This run uses the IHP SG13G2 PDK with a modified .lib file. The gates' delay, capacitance and power values were changed, so the results differ from those of the original IHP SG13G2. The other PDK files (.lef, .gds, wire RC) are unchanged.

**config.mk**
```make
export PLATFORM = ihp-sg13g2
export DESIGN_NAME = uart_reg_arb_flat
export DESIGN_NICKNAME = d
export VERILOG_FILES = /design/src/rtl/uart_reg_arb_if.sv /design/src/rtl/uart_reg_arb.sv /design/src/flat_wrapper.sv
export SDC_FILE = /design/constraint.sdc
export NUM_CORES = 1
export LEC_CHECK = 0
export ABC_AREA = 1
export BUFFER_PORTS_ARGS = -buffer_cell sg13g2_buf_2
export CAP_MARGIN = 20
export CORE_ASPECT_RATIO = 0.5
export CORE_MARGIN = 20
export CORE_UTILIZATION = 30
export CTS_BUF_LIST = sg13g2_buf_16
export DETAILED_ROUTE_END_ITERATION = 8
export HOLD_SLACK_MARGIN = 0.08
export LIB_FILES = /design/modified/sg13g2_stdcell_typ_1p20V_25C.lib
export REMOVE_ABC_BUFFERS = 1
export SYNTH_ARGS = -nofsm -noshare
export SYNTH_HDL_FRONTEND = slang
export SYNTH_SLANG_ARGS = --single-unit
```
**constraint.sdc**
```tcl
create_clock -name pclk_i -period 1.2 [get_ports pclk_i]
set_clock_uncertainty 0.2 [all_clocks]
set_input_delay 0.06 -clock pclk_i [delete_from_list [all_inputs] [get_ports pclk_i]]
set_output_delay 0.06 -clock pclk_i [all_outputs]
set_load 0.02 [all_outputs]
```
**src/rtl/uart_reg_arb_if.sv**
```systemverilog
// Shared UART register-port bus: NUM_REQ requester lanes on one side, the single
// register access port on the other.
interface uart_reg_arb_if #(
    parameter int NUM_REQ = 2
);
    // req_valid_i[i] is held with its lock/we/addr/wdata slice until req_gnt_o[i];
    // the grant cycle is the capture. rsp_valid_o[i] is a 1-cycle pulse with no
    // back-pressure, and rsp_rdata_o is valid only alongside it.
    logic [NUM_REQ-1:0]    req_valid_i;
    logic [NUM_REQ-1:0]    req_lock_i;
    logic [NUM_REQ-1:0]    req_we_i;
    logic [NUM_REQ*12-1:0] req_addr_i;
    logic [NUM_REQ*16-1:0] req_wdata_i;
    logic [NUM_REQ-1:0]    req_gnt_o;
    logic [NUM_REQ-1:0]    rsp_valid_o;
    logic [15:0]           rsp_rdata_o;
    logic                  reg_access_o;
    logic [11:0]           reg_addr_o;
    logic                  reg_we_o;
    logic [15:0]           reg_wdata_o;
    logic [15:0]           reg_rdata_i;

    modport slave (
        input  req_valid_i, req_lock_i, req_we_i, req_addr_i, req_wdata_i, reg_rdata_i,
        output req_gnt_o, rsp_valid_o, rsp_rdata_o, reg_access_o, reg_addr_o, reg_we_o,
               reg_wdata_o
    );

    modport master (
        output req_valid_i, req_lock_i, req_we_i, req_addr_i, req_wdata_i, reg_rdata_i,
        input  req_gnt_o, rsp_valid_o, rsp_rdata_o, reg_access_o, reg_addr_o, reg_we_o,
               reg_wdata_o
    );
endinterface

```
**src/rtl/uart_reg_arb.sv**
```systemverilog
// Round-robin arbiter with bounded lock bursts, sharing the UART register port
// between NUM_REQ requesters; one 1-cycle register access per grant.
module uart_reg_arb #(
    parameter int NUM_REQ  = 2,
    parameter int LOCK_MAX = 4
) (
    input  logic          pclk_i,
    input  logic          prst_ni,
    uart_reg_arb_if.slave bus,
    output logic          busy_o,
    output logic          dbg_state_o
);
    localparam int IDXW = (NUM_REQ > 1) ? $clog2(NUM_REQ) : 1;
    localparam int CNTW = $clog2(LOCK_MAX) + 1;

    typedef enum logic [0:0] {
        ST_IDLE   = 1'b0,
        ST_ACCESS = 1'b1
    } state_e;

    state_e             state_q;
    logic [IDXW-1:0]    rr_q;
    logic [IDXW-1:0]    owner_q;
    logic [CNTW-1:0]    burst_q;
    logic               lock_q;
    logic               we_q;
    logic [11:0]        addr_q;
    logic [15:0]        wdata_q;
    logic [15:0]        rdata_q;
    logic [NUM_REQ-1:0] rsp_valid_q;

    logic               win_found;
    logic               lock_hit;
    logic [IDXW-1:0]    win_idx;
    logic [IDXW-1:0]    cand;
    logic               win_we;
    logic               win_lock;
    logic [11:0]        win_addr;
    logic [15:0]        win_wdata;
    logic [NUM_REQ-1:0] gnt;

    // Lock path keeps the last owner until the burst cap; otherwise scan from
    // rr_q+1 with wrap, so rr_q itself is considered last.
    always_comb begin
        win_found = 1'b0;
        lock_hit  = 1'b0;
        win_idx   = '0;
        cand      = '0;
        if (lock_q && bus.req_valid_i[rr_q] && (int'(burst_q) < LOCK_MAX - 1)) begin
            lock_hit  = 1'b1;
            win_found = 1'b1;
            win_idx   = rr_q;
        end else begin
            for (int k = 1; k <= NUM_REQ; k++) begin
                cand = IDXW'((int'(rr_q) + k) % NUM_REQ);
                if (!win_found && bus.req_valid_i[cand]) begin
                    win_found = 1'b1;
                    win_idx   = cand;
                end
            end
        end
    end

    always_comb begin
        win_we    = 1'b0;
        win_lock  = 1'b0;
        win_addr  = '0;
        win_wdata = '0;
        for (int i = 0; i < NUM_REQ; i++) begin
            if (win_idx == IDXW'(i)) begin
                win_we    = bus.req_we_i[i];
                win_lock  = bus.req_lock_i[i];
                win_addr  = bus.req_addr_i[12*i +: 12];
                win_wdata = bus.req_wdata_i[16*i +: 16];
            end
        end
    end

    // Gated by reset so every output reads 0 while prst_ni is low.
    always_comb begin
        gnt = '0;
        if (prst_ni && state_q == ST_IDLE && win_found) begin
            gnt[win_idx] = 1'b1;
        end
    end

    always_ff @(posedge pclk_i or negedge prst_ni) begin
        if (!prst_ni) begin
            state_q     <= ST_IDLE;
            rr_q        <= IDXW'(NUM_REQ - 1);
            owner_q     <= '0;
            burst_q     <= '0;
            lock_q      <= 1'b0;
            we_q        <= 1'b0;
            addr_q      <= '0;
            wdata_q     <= '0;
            rdata_q     <= '0;
            rsp_valid_q <= '0;
        end else begin
            rsp_valid_q <= '0;
            case (state_q)
                ST_IDLE: begin
                    if (win_found) begin
                        state_q <= ST_ACCESS;
                        owner_q <= win_idx;
                        rr_q    <= win_idx;
                        lock_q  <= win_lock;
                        burst_q <= lock_hit ? burst_q + CNTW'(1) : '0;
                        we_q    <= win_we;
                        addr_q  <= win_addr & 12'hFFC;
                        wdata_q <= win_wdata;
                    end
                end
                ST_ACCESS: begin
                    state_q     <= ST_IDLE;
                    rdata_q     <= we_q ? 16'h0000 : bus.reg_rdata_i;
                    rsp_valid_q <= NUM_REQ'(1) << owner_q;
                end
                default: state_q <= ST_IDLE;
            endcase
        end
    end

    assign bus.req_gnt_o    = gnt;
    assign bus.rsp_valid_o  = rsp_valid_q;
    assign bus.rsp_rdata_o  = rdata_q;
    assign bus.reg_access_o = (state_q == ST_ACCESS);
    assign bus.reg_we_o     = (state_q == ST_ACCESS) && we_q;
    assign bus.reg_addr_o   = addr_q;
    assign bus.reg_wdata_o  = wdata_q;
    assign busy_o           = (state_q == ST_ACCESS);
    assign dbg_state_o      = state_q;
endmodule

```
**src/flat_wrapper.sv**
```systemverilog
// flat-port wrapper written by rule: the top's interface ports become plain ports
module uart_reg_arb_flat 
#(
    parameter int NUM_REQ  = 2,
    parameter int LOCK_MAX = 4
)
  (pclk_i, prst_ni, busy_o, dbg_state_o, bus_req_valid_i, bus_req_lock_i, bus_req_we_i, bus_req_addr_i, bus_req_wdata_i, bus_reg_rdata_i, bus_req_gnt_o, bus_rsp_valid_o, bus_rsp_rdata_o, bus_reg_access_o, bus_reg_addr_o, bus_reg_we_o, bus_reg_wdata_o);
  uart_reg_arb_if #(.NUM_REQ(NUM_REQ)) bus_i ();
  input  logic pclk_i;
  input  logic prst_ni;
  output logic busy_o;
  output logic dbg_state_o;
  input wire logic [$bits(bus_i.req_valid_i)-1:0] bus_req_valid_i;
  input wire logic [$bits(bus_i.req_lock_i)-1:0] bus_req_lock_i;
  input wire logic [$bits(bus_i.req_we_i)-1:0] bus_req_we_i;
  input wire logic [$bits(bus_i.req_addr_i)-1:0] bus_req_addr_i;
  input wire logic [$bits(bus_i.req_wdata_i)-1:0] bus_req_wdata_i;
  input wire logic [$bits(bus_i.reg_rdata_i)-1:0] bus_reg_rdata_i;
  output wire logic [$bits(bus_i.req_gnt_o)-1:0] bus_req_gnt_o;
  output wire logic [$bits(bus_i.rsp_valid_o)-1:0] bus_rsp_valid_o;
  output wire logic [$bits(bus_i.rsp_rdata_o)-1:0] bus_rsp_rdata_o;
  output wire logic [$bits(bus_i.reg_access_o)-1:0] bus_reg_access_o;
  output wire logic [$bits(bus_i.reg_addr_o)-1:0] bus_reg_addr_o;
  output wire logic [$bits(bus_i.reg_we_o)-1:0] bus_reg_we_o;
  output wire logic [$bits(bus_i.reg_wdata_o)-1:0] bus_reg_wdata_o;
  assign bus_i.req_valid_i = bus_req_valid_i;
  assign bus_i.req_lock_i = bus_req_lock_i;
  assign bus_i.req_we_i = bus_req_we_i;
  assign bus_i.req_addr_i = bus_req_addr_i;
  assign bus_i.req_wdata_i = bus_req_wdata_i;
  assign bus_i.reg_rdata_i = bus_reg_rdata_i;
  assign bus_req_gnt_o = bus_i.req_gnt_o;
  assign bus_rsp_valid_o = bus_i.rsp_valid_o;
  assign bus_rsp_rdata_o = bus_i.rsp_rdata_o;
  assign bus_reg_access_o = bus_i.reg_access_o;
  assign bus_reg_addr_o = bus_i.reg_addr_o;
  assign bus_reg_we_o = bus_i.reg_we_o;
  assign bus_reg_wdata_o = bus_i.reg_wdata_o;
  uart_reg_arb #(.NUM_REQ(NUM_REQ), .LOCK_MAX(LOCK_MAX)) u_core (.pclk_i(pclk_i), .prst_ni(prst_ni), .bus(bus_i), .busy_o(busy_o), .dbg_state_o(dbg_state_o));
endmodule
```
**ihp-sg13g2_excerpts/config.mk**
```make
# Excerpt of ihp-sg13g2/config.mk
# The design's config.mk overrides what is set with ?=.
export DONT_USE_CELLS += \
sg13g2_lgcp_1 \
sg13g2_sighold \
sg13g2_slgcp_1 \
sg13g2_dfrbp_2
export CORE_MARGIN ?= 17.5
export PLACE_DENSITY ?= 0.65
export MIN_ROUTING_LAYER    ?= Metal2
export MAX_ROUTING_LAYER    ?= Metal5
```
**ihp-sg13g2_excerpts/tech.lef**
```lef
# Excerpt of ihp-sg13g2/lef/sg13g2_tech.lef
LAYER Metal2
  TYPE ROUTING ;
  DIRECTION VERTICAL ;
  PITCH 0.48 ;
  WIDTH 0.20 ;
END Metal2
LAYER Metal3
  TYPE ROUTING ;
  DIRECTION HORIZONTAL ;
  PITCH 0.42 ;
  WIDTH 0.20 ;
END Metal3
LAYER Metal4
  TYPE ROUTING ;
  DIRECTION VERTICAL ;
  PITCH 0.48 ;
  WIDTH 0.20 ;
END Metal4
LAYER Metal5
  TYPE ROUTING ;
  DIRECTION HORIZONTAL ;
  PITCH 0.42 ;
  WIDTH 0.20 ;
END Metal5
# Excerpt of ihp-sg13g2/lef/sg13g2_stdcell.lef
SITE CoreSite
  CLASS CORE ;
  SIZE 0.48 BY 3.78 ;
END CoreSite
```
**ihp-sg13g2_excerpts/setRC.tcl**
```tcl
# Excerpt of ihp-sg13g2/setRC.tcl
# kohm/um and pF/um, for estimates until the routed wires are extracted.
set_layer_rc -layer Metal2 -resistance 2.53519E-03 -capacitance 1.69121E-04
set_layer_rc -layer Metal3 -resistance 1.54329E-03 -capacitance 1.82832E-04
set_layer_rc -layer Metal4 -resistance 6.31424E-04 -capacitance 1.66454E-04
set_layer_rc -layer Metal5 -resistance 6.84051E-04 -capacitance 8.57431E-05
set_wire_rc -signal -resistance 2.07259E-03 -capacitance 1.73072E-04
set_wire_rc -clock -resistance 2.48603E-03 -capacitance 1.44812E-04
```
**ihp-sg13g2_excerpts/modified/cells.lib**
```liberty
/* modified .lib (not the original values) */
/* An excerpt, not the whole library; the values are the modified ones that the flow read. It holds,
   for a selection of cell families, the type with the most instances after synthesis (run 1). Some
   cells of the worst setup path after layout (run 1) are included. Some of that path's arcs have
   their delay table, with only the index points near the path's slews and loads. Of an arc's
   conditions, only those that set its delay on the path are kept. Further tables are examples, with
   their first few index points only. Other cells, attributes and tables are omitted. */
/* /design/modified/sg13g2_stdcell_typ_1p20V_25C.lib (modified) */
library (sg13g2_stdcell_typ_1p20V_25C) {
  delay_model : table_lookup;
  capacitive_load_unit (1,pf);
  leakage_power_unit : "1pW";
  time_unit : "1ns";
  voltage_unit : "1V";
  nom_voltage : 1.2;
  power_lut_template (POWER_7x7ds1) {
    variable_1 : input_transition_time;
    variable_2 : total_output_net_capacitance;
  }
  lu_table_template (TIMING_DELAY_7x7ds1) {
    variable_1 : input_net_transition;
    variable_2 : total_output_net_capacitance;
  }
  power_lut_template (passive_POWER_7x1ds1) {
    variable_1 : input_transition_time;
  }
  cell (sg13g2_a21oi_1) {
    area : 9.072;
    cell_leakage_power : 174.005;
    pin (Y) {
      direction : "output";
      function : "!((A1*A2)+B1)";
      internal_power () {
        related_pin : "B1";
        rise_power (POWER_7x7ds1) {
          index_1 ("0.0186, 0.0966");
          index_2 ("0.001, 0.0234, 0.039");
          values ( \
            "0.00284417, 0.00341164, 0.00335929", \
            "0.00276878, 0.00309601, 0.00315693" \
          );
        }
      }
    }
    pin (A1) {
      direction : "input";
      capacitance : 0.00229058;
    }
    pin (A2) {
      direction : "input";
      capacitance : 0.00231761;
    }
    pin (B1) {
      direction : "input";
      capacitance : 0.0021875;
    }
  }
  cell (sg13g2_a21oi_2) {
    area : 14.5152;
    pin (Y) {
      direction : "output";
      function : "!((A1*A2)+B1)";
      timing () {
        related_pin : "B1";
        timing_sense : negative_unate;
        timing_type : combinational;
        when : "(A1 * !A2)";
        cell_rise (TIMING_DELAY_7x7ds1) {
          index_1 ("0.0186, 0.0966");
          index_2 ("0.001, 0.0468, 0.078");
          values ( \
            "0.0341693, 0.150618, 0.227572", \
            "0.0561462, 0.180569, 0.257721" \
          );
        }
      }
    }
    pin (A1) {
      direction : "input";
      capacitance : 0.00441791;
    }
    pin (A2) {
      direction : "input";
      capacitance : 0.00462101;
    }
    pin (B1) {
      direction : "input";
      capacitance : 0.00428648;
    }
  }
  cell (sg13g2_and2_1) {
    area : 9.072;
    cell_leakage_power : 126.601;
    pin (X) {
      direction : "output";
      function : "(A*B)";
      timing () {
        related_pin : "A";
        timing_sense : positive_unate;
        timing_type : combinational;
        cell_rise (TIMING_DELAY_7x7ds1) {
          index_1 ("0.0186, 0.0966");
          index_2 ("0.001, 0.0234");
          values ( \
            "0.0775681, 0.158046", \
            "0.11523, 0.196847" \
          );
        }
      }
    }
    pin (A) {
      direction : "input";
      capacitance : 0.00193235;
    }
    pin (B) {
      direction : "input";
      capacitance : 0.00192745;
    }
  }
  cell (sg13g2_buf_1) {
    area : 7.2576;
    cell_leakage_power : 169.888;
    pin (X) {
      direction : "output";
      function : "A";
    }
    pin (A) {
      direction : "input";
      capacitance : 0.00153911;
    }
  }
  cell (sg13g2_buf_8) {
    area : 23.5872;
    pin (X) {
      direction : "output";
      function : "A";
      timing () {
        related_pin : "A";
        timing_sense : positive_unate;
        timing_type : combinational;
        cell_rise (TIMING_DELAY_7x7ds1) {
          index_1 ("0.0186, 0.0966");
          index_2 ("0.001, 0.1872, 0.312");
          values ( \
            "0.0687206, 0.158315, 0.212271", \
            "0.115225, 0.206265, 0.260038" \
          );
        }
      }
    }
    pin (A) {
      direction : "input";
      capacitance : 0.00582473;
    }
  }
  cell (sg13g2_dfrbpq_1) {
    area : 48.9888;
    cell_leakage_power : 474.78;
    pin (Q) {
      direction : "output";
      function : "IQ";
    }
    pin (CLK) {
      direction : "input";
      capacitance : 0.00285277;
      internal_power () {
        rise_power (passive_POWER_7x1ds1) {
          index_1 ("0.0186, 0.0966, 0.174");
          values ( \
            "0.00916884, 0.00884821, 0.00887013" \
          );
        }
      }
    }
    pin (D) {
      direction : "input";
      capacitance : 0.00146221;
    }
    pin (RESET_B) {
      direction : "input";
      capacitance : 0.00523926;
    }
    ff (IQ,IQN) {
      clear : "RESET_B'";
      clocked_on : "CLK";
      next_state : "D";
    }
  }
  cell (sg13g2_dfrbpq_2) {
    area : 50.8032;
    pin (Q) {
      direction : "output";
      function : "IQ";
      timing () {
        related_pin : "CLK";
        timing_sense : non_unate;
        timing_type : rising_edge;
        cell_fall (TIMING_DELAY_7x7ds1) {
          index_1 ("0.0186, 0.0966");
          index_2 ("0.001, 0.0468, 0.078");
          values ( \
            "0.14678, 0.201669, 0.232521", \
            "0.179848, 0.234673, 0.265558" \
          );
        }
      }
    }
    pin (CLK) {
      direction : "input";
      capacitance : 0.00286243;
    }
    pin (D) {
      direction : "input";
      capacitance : 0.00146598;
    }
    pin (RESET_B) {
      direction : "input";
      capacitance : 0.00528464;
    }
    ff (IQ,IQN) {
      clear : "RESET_B'";
      clocked_on : "CLK";
      next_state : "D";
    }
  }
  cell (sg13g2_dlygate4sd3_1) {
    area : 16.3296;
    pin (X) {
      direction : "output";
      function : "A";
      timing () {
        related_pin : "A";
        timing_sense : positive_unate;
        timing_type : combinational;
        cell_rise (TIMING_DELAY_7x7ds1) {
          index_1 ("0.0186, 0.0966");
          index_2 ("0.001, 0.0234");
          values ( \
            "0.424413, 0.520235", \
            "0.474373, 0.570242" \
          );
        }
      }
    }
    pin (A) {
      direction : "input";
      capacitance : 0.00102119;
    }
  }
  cell (sg13g2_inv_1) {
    area : 5.4432;
    cell_leakage_power : 60.4831;
    pin (Y) {
      direction : "output";
      function : "!(A)";
      timing () {
        related_pin : "A";
        timing_sense : negative_unate;
        timing_type : combinational;
        cell_rise (TIMING_DELAY_7x7ds1) {
          index_1 ("0.0186, 0.0966");
          index_2 ("0.001, 0.0234");
          values ( \
            "0.0180969, 0.0747093", \
            "0.0350534, 0.112094" \
          );
        }
      }
    }
    pin (A) {
      direction : "input";
      capacitance : 0.00263805;
    }
  }
  cell (sg13g2_nand2_1) {
    area : 7.2576;
    cell_leakage_power : 105.619;
    pin (Y) {
      direction : "output";
      function : "!(A*B)";
      timing () {
        related_pin : "A";
        timing_sense : negative_unate;
        timing_type : combinational;
        cell_rise (TIMING_DELAY_7x7ds1) {
          index_1 ("0.0186, 0.0966, 0.174");
          index_2 ("0.001, 0.0234, 0.039");
          values ( \
            "0.0233995, 0.0894661, 0.133999", \
            "0.0450168, 0.133398, 0.17952", \
            "0.0558047, 0.168207, 0.219837" \
          );
        }
      }
      internal_power () {
        related_pin : "B";
        rise_power (POWER_7x7ds1) {
          index_1 ("0.0186, 0.0966");
          index_2 ("0.001, 0.0234, 0.039");
          values ( \
            "0.00136189, 0.00146489, 0.00144766", \
            "0.00125538, 0.00136985, 0.00137348" \
          );
        }
      }
    }
    pin (A) {
      direction : "input";
      capacitance : 0.00291479;
    }
    pin (B) {
      direction : "input";
      capacitance : 0.0030079;
    }
  }
  cell (sg13g2_nor2b_1) {
    area : 9.072;
    cell_leakage_power : 100.299;
    pin (Y) {
      direction : "output";
      function : "!(A+!B_N)";
      timing () {
        related_pin : "A";
        timing_sense : negative_unate;
        timing_type : combinational;
        cell_rise (TIMING_DELAY_7x7ds1) {
          index_1 ("0.0186, 0.0966");
          index_2 ("0.001, 0.0234");
          values ( \
            "0.0554555, 0.263898", \
            "0.0914589, 0.319275" \
          );
        }
      }
    }
    pin (A) {
      direction : "input";
      capacitance : 0.00292348;
    }
    pin (B_N) {
      direction : "input";
      capacitance : 0.00226593;
    }
  }
  cell (sg13g2_o21ai_1) {
    area : 9.072;
    cell_leakage_power : 113.976;
    pin (Y) {
      direction : "output";
      function : "!((A1+A2)*B1)";
      timing () {
        related_pin : "A1";
        timing_sense : negative_unate;
        timing_type : combinational;
        cell_rise (TIMING_DELAY_7x7ds1) {
          index_1 ("0.0186, 0.0966");
          index_2 ("0.001, 0.0234, 0.039");
          values ( \
            "0.0975886, 0.326495, 0.483237", \
            "0.139209, 0.373807, 0.530961" \
          );
        }
      }
    }
    pin (A1) {
      direction : "input";
      capacitance : 0.00269724;
    }
    pin (A2) {
      direction : "input";
      capacitance : 0.00267248;
    }
    pin (B1) {
      direction : "input";
      capacitance : 0.0025677;
    }
  }
  cell (sg13g2_tielo) {
    area : 7.2576;
    cell_leakage_power : 81.5657;
    pin (L_LO) {
      direction : "output";
      function : "0";
    }
  }
}
```
(results with the modified .lib)
[Yosys cells after proc, flatten, opt, wreduce, memory -nomap -nowiden]
Index checks and enable logic that the tools add are counted.
Cells by class
  add/sub/neg operators: 3
  order comparisons: 6
  shifts and indexed selects: 1
  mux-type cells: 26
  bitwise operators: 1
  reductions and logical operators: 9
Operators with widths (count)
  two-way mux 16 bit: 2
  two-way mux 1 bit: 18
  two-way mux 12 bit: 1
  < comparator 1 x 2 -> 1 bit, second input constant: 4
  logical AND 1 bit: 7
  two-way mux 2 bit: 2
  adder 3 x 1 -> 3 bit, second input constant: 1
  < comparator 3 x 2 -> 1 bit, second input constant: 1
  two-way mux 3 bit: 1
  adder 1 bit, second input constant: 2
  one-hot mux 1 bit (2 select lines): 1
  AND reduction 2 bit: 1
  << shifter 1 x 1 -> 2 bit, first input constant: 1
  demux 1 bit (select 1 bit): 1
  greater-or-equal comparator 1 bit, second input constant: 1
  logical NOT 1 bit: 1
  inverter 1 bit: 1
Storage, ports and cells
  register bits: 52
  input port bits: 80

[Longest topological paths before layout]
Gate-level depths: netlist (run 1).
  depth after elaboration: 14
  gate-level depth with buffers: 9
  mapped depth without buffers: 8

[Least setup slack after synthesis (run 1)]
No wires, ideal clock.
  path type: reg2out
  from: register u_core.state_q, in the netlist u_core.bus.reg_access_o
  to: output port bus_req_gnt_o[1]
  data arrival time: 0.867 ns
  data required time: 0.940 ns
  setup slack: 0.073 ns
  stages on the path, launching flop included: 9
  buffers on the path: 3
  cell sequence: dfrbpq_1 > buf_8 > a21oi_2 > buf_8 > nand3_1 > inv_4 > buf_16 > nand2_1 > inv_1
Between the ends
  longest elaborated chain between the ends: 4
RTL lines
  start: declaration: RTL line uart_reg_arb.sv:21  | state_e state_q;
  start signal: assignment: RTL line uart_reg_arb.sv:89  | state_q <= ST_IDLE;
  start signal: assignment: RTL line uart_reg_arb.sv:104  | state_q <= ST_ACCESS;
  start signal: assignment: RTL line uart_reg_arb.sv:115  | state_q <= ST_IDLE;
  inverter 1 bit (no line)
  logical AND 1 bit (2 in series): RTL line uart_reg_arb.sv:82  | if (prst_ni && state_q == ST_IDLE && win_found) begin
  two-way mux 2 bit: RTL line uart_reg_arb.sv:82
  end: declaration: RTL line flat_wrapper.sv:19  | output wire logic [$bits(bus_i.req_gnt_o)-1:0] bus_req_gnt_o;
Every way passes these cells.

[Worst setup path in the final report (run 1)]
  from: register u_core.state_q, in the netlist u_core.bus.reg_access_o
  to: register u_core.state_q, in the netlist u_core.bus.reg_access_o
Between the ends
  longest elaborated chain between the ends: 2
RTL lines
  inverter 1 bit (no line)
  one-hot mux 1 bit (2 select lines) *: RTL line uart_reg_arb.sv:101  | case (state_q)
Mark *: on every way between the ends. The rest lies on a longest branch, timed or not.
A chain may end at the register's enable or synchronous reset.

[Cells and area after synthesis (run 1), for the excerpt's cell types]
Instances and area
  nand2_1: count 62, area 450.0 um2
  dfrbpq_1: count 51, area 2498.4 um2
  inv_1: count 35, area 190.5 um2
  a21oi_1: count 31, area 281.2 um2
  nor2b_1: count 26, area 235.9 um2
  o21ai_1: count 16, area 145.2 um2
  buf_1: count 5, area 36.3 um2
  buf_8: count 4, area 94.3 um2
  a21oi_2: count 3, area 43.5 um2
  and2_1: count 1, area 9.1 um2
  tielo: count 1, area 7.3 um2
  types not in the excerpt (9): count 37, area 448.2 um2
  all cells: count 272, area 4439.8 um2

[Worst setup path after layout (run 1), arc by arc]
With extracted wires. A load is pins plus wire; the timer also models wire resistance, so a delay can differ from the table's value at that load.
Start of the path
  path type: reg2reg
  launch clock arrival: 0.1828 ns
Arcs
  dfrbpq_2: timing arc CLK->Q, edges rise->fall, input wire delay 0.0000 ns, input transition 0.0277 ns, load 0.0207 pF, cell delay 0.1741 ns, arrival at the output 0.3568 ns
  a21oi_2: timing arc B1->Y, edges fall->rise, input wire delay 0.0003 ns, input transition 0.0390 ns, load 0.0203 pF, cell delay 0.0897 ns, arrival at the output 0.4468 ns
  buf_8: timing arc A->X, edges rise->rise, input wire delay 0.0002 ns, input transition 0.0912 ns, load 0.0197 pF, cell delay 0.1211 ns, arrival at the output 0.5682 ns
  dlygate4sd3_1: timing arc A->X, edges rise->rise, input wire delay 0.0000 ns, input transition 0.0324 ns, load 0.0035 pF, cell delay 0.4438 ns, arrival at the output 1.0120 ns
End of the path
  data arrival time: 1.0120 ns
  data required time: 1.0777 ns
  setup slack: 0.0656 ns

(results with the modified .lib)
==> results.py, run 1 <==
metrics = {
    "run_status": {
        "run_status": "completed",
    },
    "sta": {
        "timing.final.setup_violations": 0,
        "finalMaxSlewViolations": 0,
        "drv_fanout": 0,
        "postLayoutSetupSlackWorst_ns": 0.0656,
        "final_min_period_over_clock_period": 0.945,
        "relative_slew_slack": 0.888,
        "tightest_slew_ns": 0.280,
        "worst_hold_slack_ns": 0.0218,
        "clock.fmax_ghz": 0.882,
        "timing.final.crit_period_ns": 1.13,
        "hold_viol": 0,
    },
    "critical_path": {
        "timing.reg2reg.setup_slack_ns": 0.07,
        "cp_max_fo": 5,
        "worstSetupEndpointType": "register",
        "worstRegToRegCells": 3,
        "required_time_of_the_critical_path_ns": 1.08,
        "path_class": "reg2reg",
        "timing.critical_path.from_type": "register",
        "reg2reg_from": "u_core.bus.reg_access_o",
        "arrival_ns": 1.01,
        "reg2reg_to": "u_core.bus.reg_access_o",
    },
    "hold_path": {
        "worstHoldPathType": "in2reg",
        "min_delay_worst_endpoint": "u_core.burst_q[1]",
        "min-delay-start": "bus_req_valid_i[0]",
        "hold_path_depth": 5,
    },
    "placement": {
        "placement.setup.worst_slack_ns": 0.0242,
        "port-buffer-count": 125,
        "dpl.hpwl_um": 8810,
        "post_place_cells": 421,
        "gp_routability_congestion": 0.517,
        "placed_area_um2": 5620,
    },
    "drt": {
        "post_drt_wl_per_cell_um": 24.1,
        "postRouteWirelength_um": 12500,
        "drc": 0,
        "avgViaCountPerCell": 4.97,
        "first_pass_iters": 4,
        "postRouteAntennaNets": 0,
        "detail_route.iter0.violations": 139,
        "dr_total_vias": 2583,
    },
    "layout": {
        "post_route_cells_drive_above_1_share": 0.360,
        "finalInstanceArea_um2": 7510,
        "flow.area_growth_from_synthesis_pct": 69.2,
        "layout.nets": 597,
        "post_layout_nonfiller_instances": 520,
        "num_antenna_cells": 0,
    },
    "clocking": {
        "max-clock-path-buffers": 2,
        "tritoncts.num_buffers": 9,
        "clock_sink_count": 51,
        "cts_tree": "built",
        "clock-root-buffer": "sg13g2_buf_16",
        "worstSkewPairLatency_ns": 0.19,
        "h-tree-depth": 3,
        "clk_transition_reported_paths_ns": 0.03,
    },
    "logic_synthesis": {
        "syn_area_cell_um2": 16.3,
        "synth_top_area_share": 0.563,
        "netlist_area_um2": 4440,
        "synth_top_cell_by_area": "sg13g2_dfrbpq_1",
        "synthesis.yosys.warnings": 1,
        "synth.distinct_cells": 20,
        "post_synth_inst_count": 272,
        "seq_area_frac_synth": 0.563,
        "synth_top_cells_by_area": "sg13g2_dfrbpq_1 56%, sg13g2_nand2_1 10%, sg13g2_a21oi_1 6.3%, sg13g2_nor2b_1 5.3%, sg13g2_nand2_2 4.4%",
        "ys_seq_elements": 51,
    },
    "floorplan": {
        "core_area_um2": 14300,
        "num_rows": 22,
        "tap-cell-count": 0,
        "floorplan.initialDensity": 0.311,
        "vertical_die_dimension_um": 126,
        "die_width_um": 212,
        "die_area_um2": 26700,
        "pin_count": 132,
    },
    "global_route": {
        "grt_pass1_vias": 2619,
        "grt_first_pass_wirelength_um": 18200,
        "antenna_violations_before_repair": 0,
        "global_route.usage.total": 0.0609,
        "largest_net_degree_at_the_start_of_global_routing": 9,
        "grt.overflow.total": 0,
    },
    "power_and_ir_drop": {
        "leakage_uw": 0.693,
        "power.ir.vdd_worst_mv": 8.33,
        "cellPowerDensity_nw_per_um2": 669,
        "power_uw": 5030,
    },
    "flow_run": {
        "max-cap-violations": 0,
    },
}
metal layers:
| metal | track usage | wire length [um] |
|---|---|---|
| Metal5 | 0 | 9 |
| Metal4 | 0.000851 | 348 |
| Metal2 | 0.179 | 7790 |
| Metal3 | 0.0772 | 4360 |
metrics by stage:
stage	setup TNS, ns	util
5_1_grt	-0.0139	0.526
3_3_place_gp	0	0.393
6_report	0	0.526
4_1_cts	0	0.517
2_1_floorplan	-7.96	-
3_5_place_dp	0	0.393
sequential cells by signal (all words and copies together) (netlist names):
| name | cells |
|---|---|
| u_core.owner_q | 1 |
| u_core.rr_q | 1 |
| u_core.lock_q | 1 |
| u_core.bus.rsp_valid_o | 2 |
| u_core.bus.reg_wdata_o | 16 |
| u_core.burst_q | 2 |
| u_core.bus.reg_access_o | 1 |
| u_core.we_q | 1 |
| u_core.bus.rsp_rdata_o | 16 |
| u_core.bus.reg_addr_o | 10 |
Yosys cell counts, drive strengths merged:
master,count
buf,16
dfrbpq,51
o21ai,16
tielo,1
nand2,80
nor2,3
nor2b,26
nand3,4
and2,1
inv,36
nor3,1
a21oi,34
nand4,3
layout by cell type (no fill, tap or decap), types with 4 or more instances in the layout:
cell type	instances
sg13g2_nand2_1	59
sg13g2_buf_16	9
sg13g2_nor2b_1	26
sg13g2_buf_1	29
sg13g2_nand2_2	21
sg13g2_dfrbpq_2	4
sg13g2_inv_1	35
sg13g2_o21ai_1	16
sg13g2_a21oi_1	29
sg13g2_nand3_1	4
sg13g2_buf_8	5
sg13g2_dlygate4sd3_1	78
sg13g2_dfrbpq_1	47
sg13g2_buf_2	135
sg13g2_a21oi_2	5
power breakdown:
part | internal, uW | switching, uW
sequential | 2350 | 111
combinational | 586 | 696
clock | 841 | 446
final cells by class:
class	count	area, um2
timing repair buffer	249	2860
multi-input combinational	168	1480
tie	2	14.5
clock inverter	5	27.2
clock buffer	9	408
sequential	51	2510
fill	787	6780
inverter	36	218
cell families (layout without fill, tap and decap cells):
family | after synthesis | in the layout | synth area share
DFF | 51 | 51 | 0.563
buffers and inverters | 52 | 299 | 0.107
and+or+nand+nor | 118 | 118 | 0.223
other | 1 | 2 | 0.00163
AOI/OAI and AO/OA | 50 | 50 | 0.106
critical path, cell delays in order, from the launching register on:
cell	delay [ns]
sg13g2_dfrbpq_2	0.17
sg13g2_a21oi_2	0.09
sg13g2_buf_8	0.12
sg13g2_dlygate4sd3_1	0.44
timing repair:
| action | CTS | global route |
|---|---|---|
| setup buffers | 3 | 5 |
| resized for setup | 9 | 19 |
| hold buffers | 77 | 1 |
| hold endpoints to repair | 53 | 2 |
| endpoints found under the setup margin | 2 | 26 |
| pin swaps | 2 | 3 |
worst max path at each step:
stage                             from                         end  slack [ns]  cells past startpoint
4_1_cts        u_core.bus.reg_access_o     u_core.bus.reg_access_o       0.001                      3
6_report       u_core.bus.reg_access_o     u_core.bus.reg_access_o        0.07                      3
2_1_floorplan  u_core.bus.reg_access_o            bus_req_gnt_o[0]       -0.30                      4
3_5_place_dp         u_core.burst_q[0]   u_core.bus.reg_addr_o[11]        0.02                      7
3_3_place_gp         u_core.burst_q[0]  u_core.bus.reg_wdata_o[15]        0.03                      7
5_1_grt                    u_core.rr_q            bus_req_gnt_o[1]      -0.009                      8
Note: power is estimated with default switching activity, not from simulation.
==> inputs of run 2 (changes only) <==
--- a/config.mk
+++ b/config.mk
@@ -6,13 +6,13 @@
 export NUM_CORES = 1
 export LEC_CHECK = 0
 export ABC_AREA = 1
-export BUFFER_PORTS_ARGS = -buffer_cell sg13g2_buf_2
 export CAP_MARGIN = 20
 export CORE_ASPECT_RATIO = 0.5
 export CORE_MARGIN = 20
 export CORE_UTILIZATION = 30
 export CTS_BUF_LIST = sg13g2_buf_16
 export DETAILED_ROUTE_END_ITERATION = 8
+export DONT_BUFFER_PORTS = 1
 export HOLD_SLACK_MARGIN = 0.08
 export LIB_FILES = /design/modified/sg13g2_stdcell_typ_1p20V_25C.lib
 export REMOVE_ABC_BUFFERS = 1
(results with the modified .lib)
==> results.py, run 2 (synthesized netlist as in run 1, its figures left out) <==
metrics = {
    "critical_path": {
        "required_time_of_the_critical_path_ns": 0.94,
        "reg2reg_from": "u_core.rr_q",
        "path_delay_family": "simple AND/OR/NAND/NOR gates",
        "timing.reg2reg.setup_slack_ns": 0.07,
        "path_class": "reg2out",
        "worstSetupEndpointType": "output port",
        "cp_max_fo": 4,
        "critical_path.slowest_cell": "sg13g2_dfrbpq_1",
        "arrival_ns": 0.89,
        "cells_traversed_along_the_worst_timing_path": "nand2_1 -> a21oi_2 -> inv_4 -> a21oi_2 -> buf_8 -> and2_2",
        "timing.critical_path.mode_cell": "sg13g2_a21oi_2",
        "timing.critical_path.from_type": "register",
        "delay_of_the_slowest_cell_on_the_worst_path_ns": 0.18,
        "worstPathBufferInverterCount": 2,
        "worstRegToRegCells": 8,
        "reg2reg_to": "u_core.bus.reg_addr_o[6]",
    },
    "flow_run": {
        "max-cap-violations": 0,
    },
    "placement": {
        "dpl.hpwl_um": 7770,
        "post_place_cells": 279,
        "gp_routability_congestion": 0.504,
        "placement.setup.worst_slack_ns": 0.0261,
        "port-buffer-count": 0,
    },
    "floorplan": {
        "tap-cell-count": 0,
        "die_width_um": 212,
        "vertical_die_dimension_um": 126,
        "core_area_um2": 14300,
        "floorplan.initialDensity": 0.311,
        "die_area_um2": 26700,
        "num_rows": 22,
        "pin_count": 132,
    },
    "clocking": {
        "worstSkewPairLatency_ns": 0.19,
        "cts_tree": "built",
        "postCtsHoldBufs": 73,
        "tritoncts.num_buffers": 9,
        "h-tree-depth": 3,
        "clock-root-buffer": "sg13g2_buf_16",
        "max-clock-path-buffers": 2,
        "clk_transition_reported_paths_ns": 0.03,
        "clock_sink_count": 51,
    },
    "layout": {
        "layout.nets": 464,
        "final_cell_mix": "73 x sg13g2_dlygate4sd3_1, 59 x sg13g2_nand2_1, 49 x sg13g2_dfrbpq_1, 36 x sg13g2_inv_1, 29 x sg13g2_a21oi_1",
        "post_route_cells_drive_above_1_share": 0.150,
        "post_layout_nonfiller_instances": 387,
        "layout_commonest_cell": "sg13g2_dlygate4sd3_1",
        "flow.area_growth_from_synthesis_pct": 40.9,
        "num_antenna_cells": 0,
    },
    "global_route": {
        "grt.overflow.total": 0,
        "largest_net_degree_at_the_start_of_global_routing": 54,
        "global_route.usage.total": 0.0555,
        "grt_pass1_vias": 2099,
        "antenna_violations_before_repair": 0,
        "grt_first_pass_wirelength_um": 16200,
    },
    "drt": {
        "detail_route.iter0.violations": 181,
        "drc": 0,
        "postRouteWirelength_um": 11500,
        "dr_total_vias": 2185,
        "post_drt_wl_per_cell_um": 29.8,
        "avgViaCountPerCell": 5.65,
        "postRouteAntennaNets": 0,
        "first_pass_iters": 4,
    },
    "run_status": {
        "run_status": "finished, violations left",
        "violations_in_the_final_reports": "hold timing",
    },
    "sta": {
        "final_min_period_over_clock_period": 0.958,
        "drv_fanout": 0,
        "finalMaxSlewViolations": 0,
        "clock.fmax_ghz": 0.870,
        "postLayoutSetupSlackWorst_ns": 0.0502,
        "timing.final.setup_violations": 0,
        "timing.final.crit_period_ns": 1.15,
        "tightest_slew_ns": 0.207,
        "relative_slew_slack": 0.917,
        "grt_setup_unrepaired": "yes",
        "hold_viol": 54,
        "worst_hold_slack_ns": -0.238,
    },
    "power_and_ir_drop": {
        "p_int_uw": 3580,
        "leakage_uw": 0.776,
        "power.ir.vdd_worst_mv": 10.7,
        "pwr-share-comb": 0.153,
        "clock_power_share": 0.273,
        "cellPowerDensity_nw_per_um2": 762,
        "switching_share": 0.249,
        "power.switching_uw": 1190,
        "seqPwrFrac": 0.574,
    },
    "hold_path": {
        "worstHoldPathType": "in2async",
    },
}
run 2: changes by cell type in the layout (fill, tap and decap cells not counted), moves of 2 or more:
cell | before | now
sg13g2_buf_8 | 5 | 1
sg13g2_dlygate4sd3_1 | 78 | 73
sg13g2_dfrbpq_1 | 47 | 49
sg13g2_dfrbpq_2 | 4 | 2
sg13g2_buf_2 | 135 | 10
sg13g2_inv_2 | 3 | 1
run 2: worst max-delay path by stage:
stage,startpoint,endpoint,slack (ns),cells past startpoint
after floorplan,u_core.bus.reg_access_o,bus_req_gnt_o[0],-0.30,4
after global placement,u_core.rr_q,bus_req_gnt_o[0],0.05,7
after detailed placement,u_core.rr_q,u_core.bus.reg_wdata_o[13],0.03,8
after CTS,u_core.lock_q,bus_req_gnt_o[1],0.01,8
after global routing,u_core.rr_q,bus_req_gnt_o[1],-0.04,8
final,u_core.burst_q[1],bus_req_gnt_o[0],0.05,6
run 2: area by class of cell:
type,instances,area (um2)
clock buffers,9,408
clock inverters,5,27.2
fillers,837,8040
inverters,36,220
multi-input cells,168,1480
flip-flops and latches,51,2500
tie cells,2,14.5
repair buffers,116,1600
run 2: worst register-to-register path: cells and delay by family, from the launching register on:
family | cells | stage delay, ns
flops | 1 | 0.17
simple gates | 4 | 0.31
compound gates | 1 | 0.08
buf+inv | 3 | 0.26
run 2: metal layers:
metal	GRT usage	routed length, um
Metal4	0.00102	278
Metal3	0.0678	3920
Metal2	0.166	7330
Metal5	0	0
run 2: timing repair:
action	4_1_cts	5_1_grt
setup buffers	7	15
setup endpoints to repair	3	22
gates resized for setup	13	14
pin swaps	3	4
gates cloned	0	0
hold endpoints to repair	102	61
run 2: stage by stage:
| stage | setup TNS [ns] | total power (uW) | utilization | cell area [um2] |
|---|---|---|---|---|
| 2_1_floorplan | -7.96 | 3050 | - | 4170 |
| 3_3_place_gp | 0 | 3260 | 0.304 | 4350 |
| 3_5_place_dp | 0 | 3270 | 0.304 | 4350 |
| 4_1_cts | 0 | 4770 | 0.427 | 6110 |
| 5_1_grt | -0.0833 | 4980 | 0.438 | 6250 |
| 6_report | 0 | 4760 | 0.438 | 6250 |
run 2: power by group through the flow:
stage / Clock [uW] / Sequential, uW / Combinational, uW
final: 1300 / 2740 / 729
after global routing: 1390 / 2780 / 816
after CTS: 1340 / 2740 / 686
after detailed placement: 0 / 2750 / 521
after global placement: 0 / 2750 / 507
after floorplan: 0 / 2670 / 384
==> inputs of run 3 (changes only) <==
--- a/config.mk
+++ b/config.mk
@@ -7,7 +7,7 @@
 export LEC_CHECK = 0
 export ABC_AREA = 1
 export CAP_MARGIN = 20
-export CORE_ASPECT_RATIO = 0.5
+export CORE_ASPECT_RATIO = 0.8
 export CORE_MARGIN = 20
 export CORE_UTILIZATION = 30
 export CTS_BUF_LIST = sg13g2_buf_16
(results with the modified .lib)
==> results.py, run 3 (synthesized netlist as in run 1, its figures left out) <==
metrics = {
    "sta": {
        "relative_slew_slack": 0.921,
        "timing.final.crit_period_ns": 1.16,
        "hold_viol": 57,
        "grt_setup_unrepaired": "yes",
        "timing.final.setup_violations": 0,
        "tightest_slew_ns": 0.197,
        "worst_hold_slack_ns": -0.236,
        "drv_fanout": 0,
        "postLayoutSetupSlackWorst_ns": 0.0359,
        "clock.fmax_ghz": 0.859,
        "final_min_period_over_clock_period": 0.970,
        "finalMaxSlewViolations": 0,
    },
    "drt": {
        "avgViaCountPerCell": 5.43,
        "post_drt_wl_per_cell_um": 29.8,
        "first_pass_iters": 4,
        "postRouteAntennaNets": 0,
        "detail_route.iter0.violations": 90,
        "dr_total_vias": 2069,
        "postRouteWirelength_um": 11300,
        "drc": 0,
    },
    "layout": {
        "post_route_cells_drive_above_1_share": 0.168,
        "final_cell_mix": "73 x sg13g2_dlygate4sd3_1, 58 x sg13g2_nand2_1, 47 x sg13g2_dfrbpq_1, 34 x sg13g2_inv_1, 29 x sg13g2_a21oi_1",
        "flow.area_growth_from_synthesis_pct": 41.6,
        "layout.nets": 458,
        "num_antenna_cells": 0,
        "layout_commonest_cell": "sg13g2_dlygate4sd3_1",
        "finalInstanceArea_um2": 6290,
        "fin_util": 0.437,
    },
    "power_and_ir_drop": {
        "p_int_uw": 3590,
        "switching_share": 0.247,
        "seqPwrFrac": 0.574,
        "clock_power_share": 0.270,
        "cellPowerDensity_nw_per_um2": 759,
        "power.switching_uw": 1180,
        "power.ir.vdd_worst_mv": 4.35,
        "power_uw": 4770,
        "leakage_uw": 0.787,
        "pwr-share-comb": 0.156,
    },
    "floorplan": {
        "die_width_um": 176,
        "floorplan.initialDensity": 0.309,
        "core_area_um2": 14400,
        "pin_count": 132,
        "vertical_die_dimension_um": 149,
        "num_rows": 28,
        "die_area_um2": 26200,
        "tap-cell-count": 0,
    },
    "clocking": {
        "cts_tree": "built",
        "h-tree-depth": 3,
        "worstSkewPairLatency_ns": 0.18,
        "clk_transition_reported_paths_ns": 0.03,
        "clock-root-buffer": "sg13g2_buf_16",
        "postCtsHoldBufs": 73,
        "max-clock-path-buffers": 2,
        "tritoncts.num_buffers": 9,
        "clock_sink_count": 51,
    },
    "run_status": {
        "violations_in_the_final_reports": "hold timing",
        "run_status": "finished, violations left",
    },
    "global_route": {
        "gr-usage-metal3": 0.0799,
        "antenna_violations_before_repair": 0,
        "grt.overflow.total": 0,
        "largest_net_degree_at_the_start_of_global_routing": 54,
        "global_route.usage.total": 0.0580,
        "grt_first_pass_wirelength_um": 16600,
        "globalRoute.busiestLayer": "Metal2",
        "use_metal4": 0,
        "grt_pass1_vias": 2157,
        "metal2_usage": 0.163,
    },
    "critical_path": {
        "timing.critical_path.from_type": "register",
        "arrival_ns": 0.90,
        "worstSetupEndpointType": "output port",
        "path_class": "reg2out",
        "cp_max_fo": 5,
        "required_time_of_the_critical_path_ns": 0.94,
    },
    "placement": {
        "dpl.hpwl_um": 7920,
        "placed_area_um2": 4380,
        "placement.setup.worst_slack_ns": -0.00419,
        "port-buffer-count": 0,
        "gp_routability_congestion": 0.563,
    },
    "hold_path": {
        "worstHoldPathType": "in2async",
    },
    "flow_run": {
        "max-cap-violations": 0,
    },
}
[run 3: changes by cell type in the layout (fill, tap and decap cells not counted), moves of 2 or more]
cell	delta
sg13g2_buf_1	-7
sg13g2_dfrbpq_2	+2
sg13g2_buf_8	+5
sg13g2_inv_1	-2
sg13g2_inv_2	+3
sg13g2_buf_2	-3
sg13g2_dfrbpq_1	-2
[run 3: area by class of cell]
cell class / instances / area [um2]
Inverter: 36 / 220
Tie cell: 2 / 14.5
Sequential cell: 51 / 2510
Fill cell: 843 / 8090
Clock inverter: 5 / 27.2
Clock buffer: 9 / 408
Timing Repair Buffer: 110 / 1620
Multi-Input combinational cell: 168 / 1490
[run 3: repair_timing]
item                       4_1_cts  5_1_grt
hold endpoints to repair       103       59
setup buffers                    6        6
pin swaps                        3        4
resized for setup               12       28
setup endpoints to repair        4       31
[run 3: critical path: stages (launching register included)]
cell	delay, ns
sg13g2_dfrbpq_2	0.17
sg13g2_inv_4	0.03
sg13g2_nand2_2	0.04
sg13g2_a21oi_2	0.05
sg13g2_inv_2	0.04
sg13g2_a21oi_2	0.11
sg13g2_buf_8	0.13
sg13g2_and2_2	0.15
[run 3: stage by stage]
stage	setup TNS (ns)	instances	hold slack, ns
5_1_grt	-0.348	381	-0.229
6_report	0	381	-0.236
3_5_place_dp	-0.00482	283	-0.0427
2_1_floorplan	-7.96	257	-0.0546
3_3_place_gp	0	283	-0.0429
4_1_cts	-0.0620	375	-0.227
[run 3: final timing paths]
path | startpoint | end | slack (ns) | cells past startpoint
min in group pclk_i | bus_req_valid_i[0] | u_core.owner_q | -0.11 | 4
worst min-delay path | prst_ni | u_core.bus.rsp_rdata_o[9] | -0.24 | 0
max in group asynchronous | prst_ni | u_core.bus.reg_wdata_o[10] | 1.00 | 0
worst max register to register | u_core.rr_q | u_core.bus.reg_addr_o[9] | 0.07 | 9
worst max-delay path | u_core.rr_q | bus_req_gnt_o[0] | 0.04 | 7
worst min register to register | u_core.burst_q[1] | u_core.burst_q[1] | 0.07 | 2
[run 3: power by group through the flow]
stage	Sequential (uW)	Clock, uW	Combinational, uW
2_1_floorplan	2670	0	384
3_3_place_gp	2750	0	512
3_5_place_dp	2750	0	530
4_1_cts	2740	1340	685
5_1_grt	2780	1390	843
6_report	2740	1290	744
[run 3: metal layers]
metal | share of wire | wire length [um] | vias up
Metal5 | 0 | 0 | -
Metal4 | 0.019 | 213 | 0
Metal2 | 0.60 | 6820 | 943
Metal3 | 0.38 | 4320 | 31
Metal1 | - | - | 1095
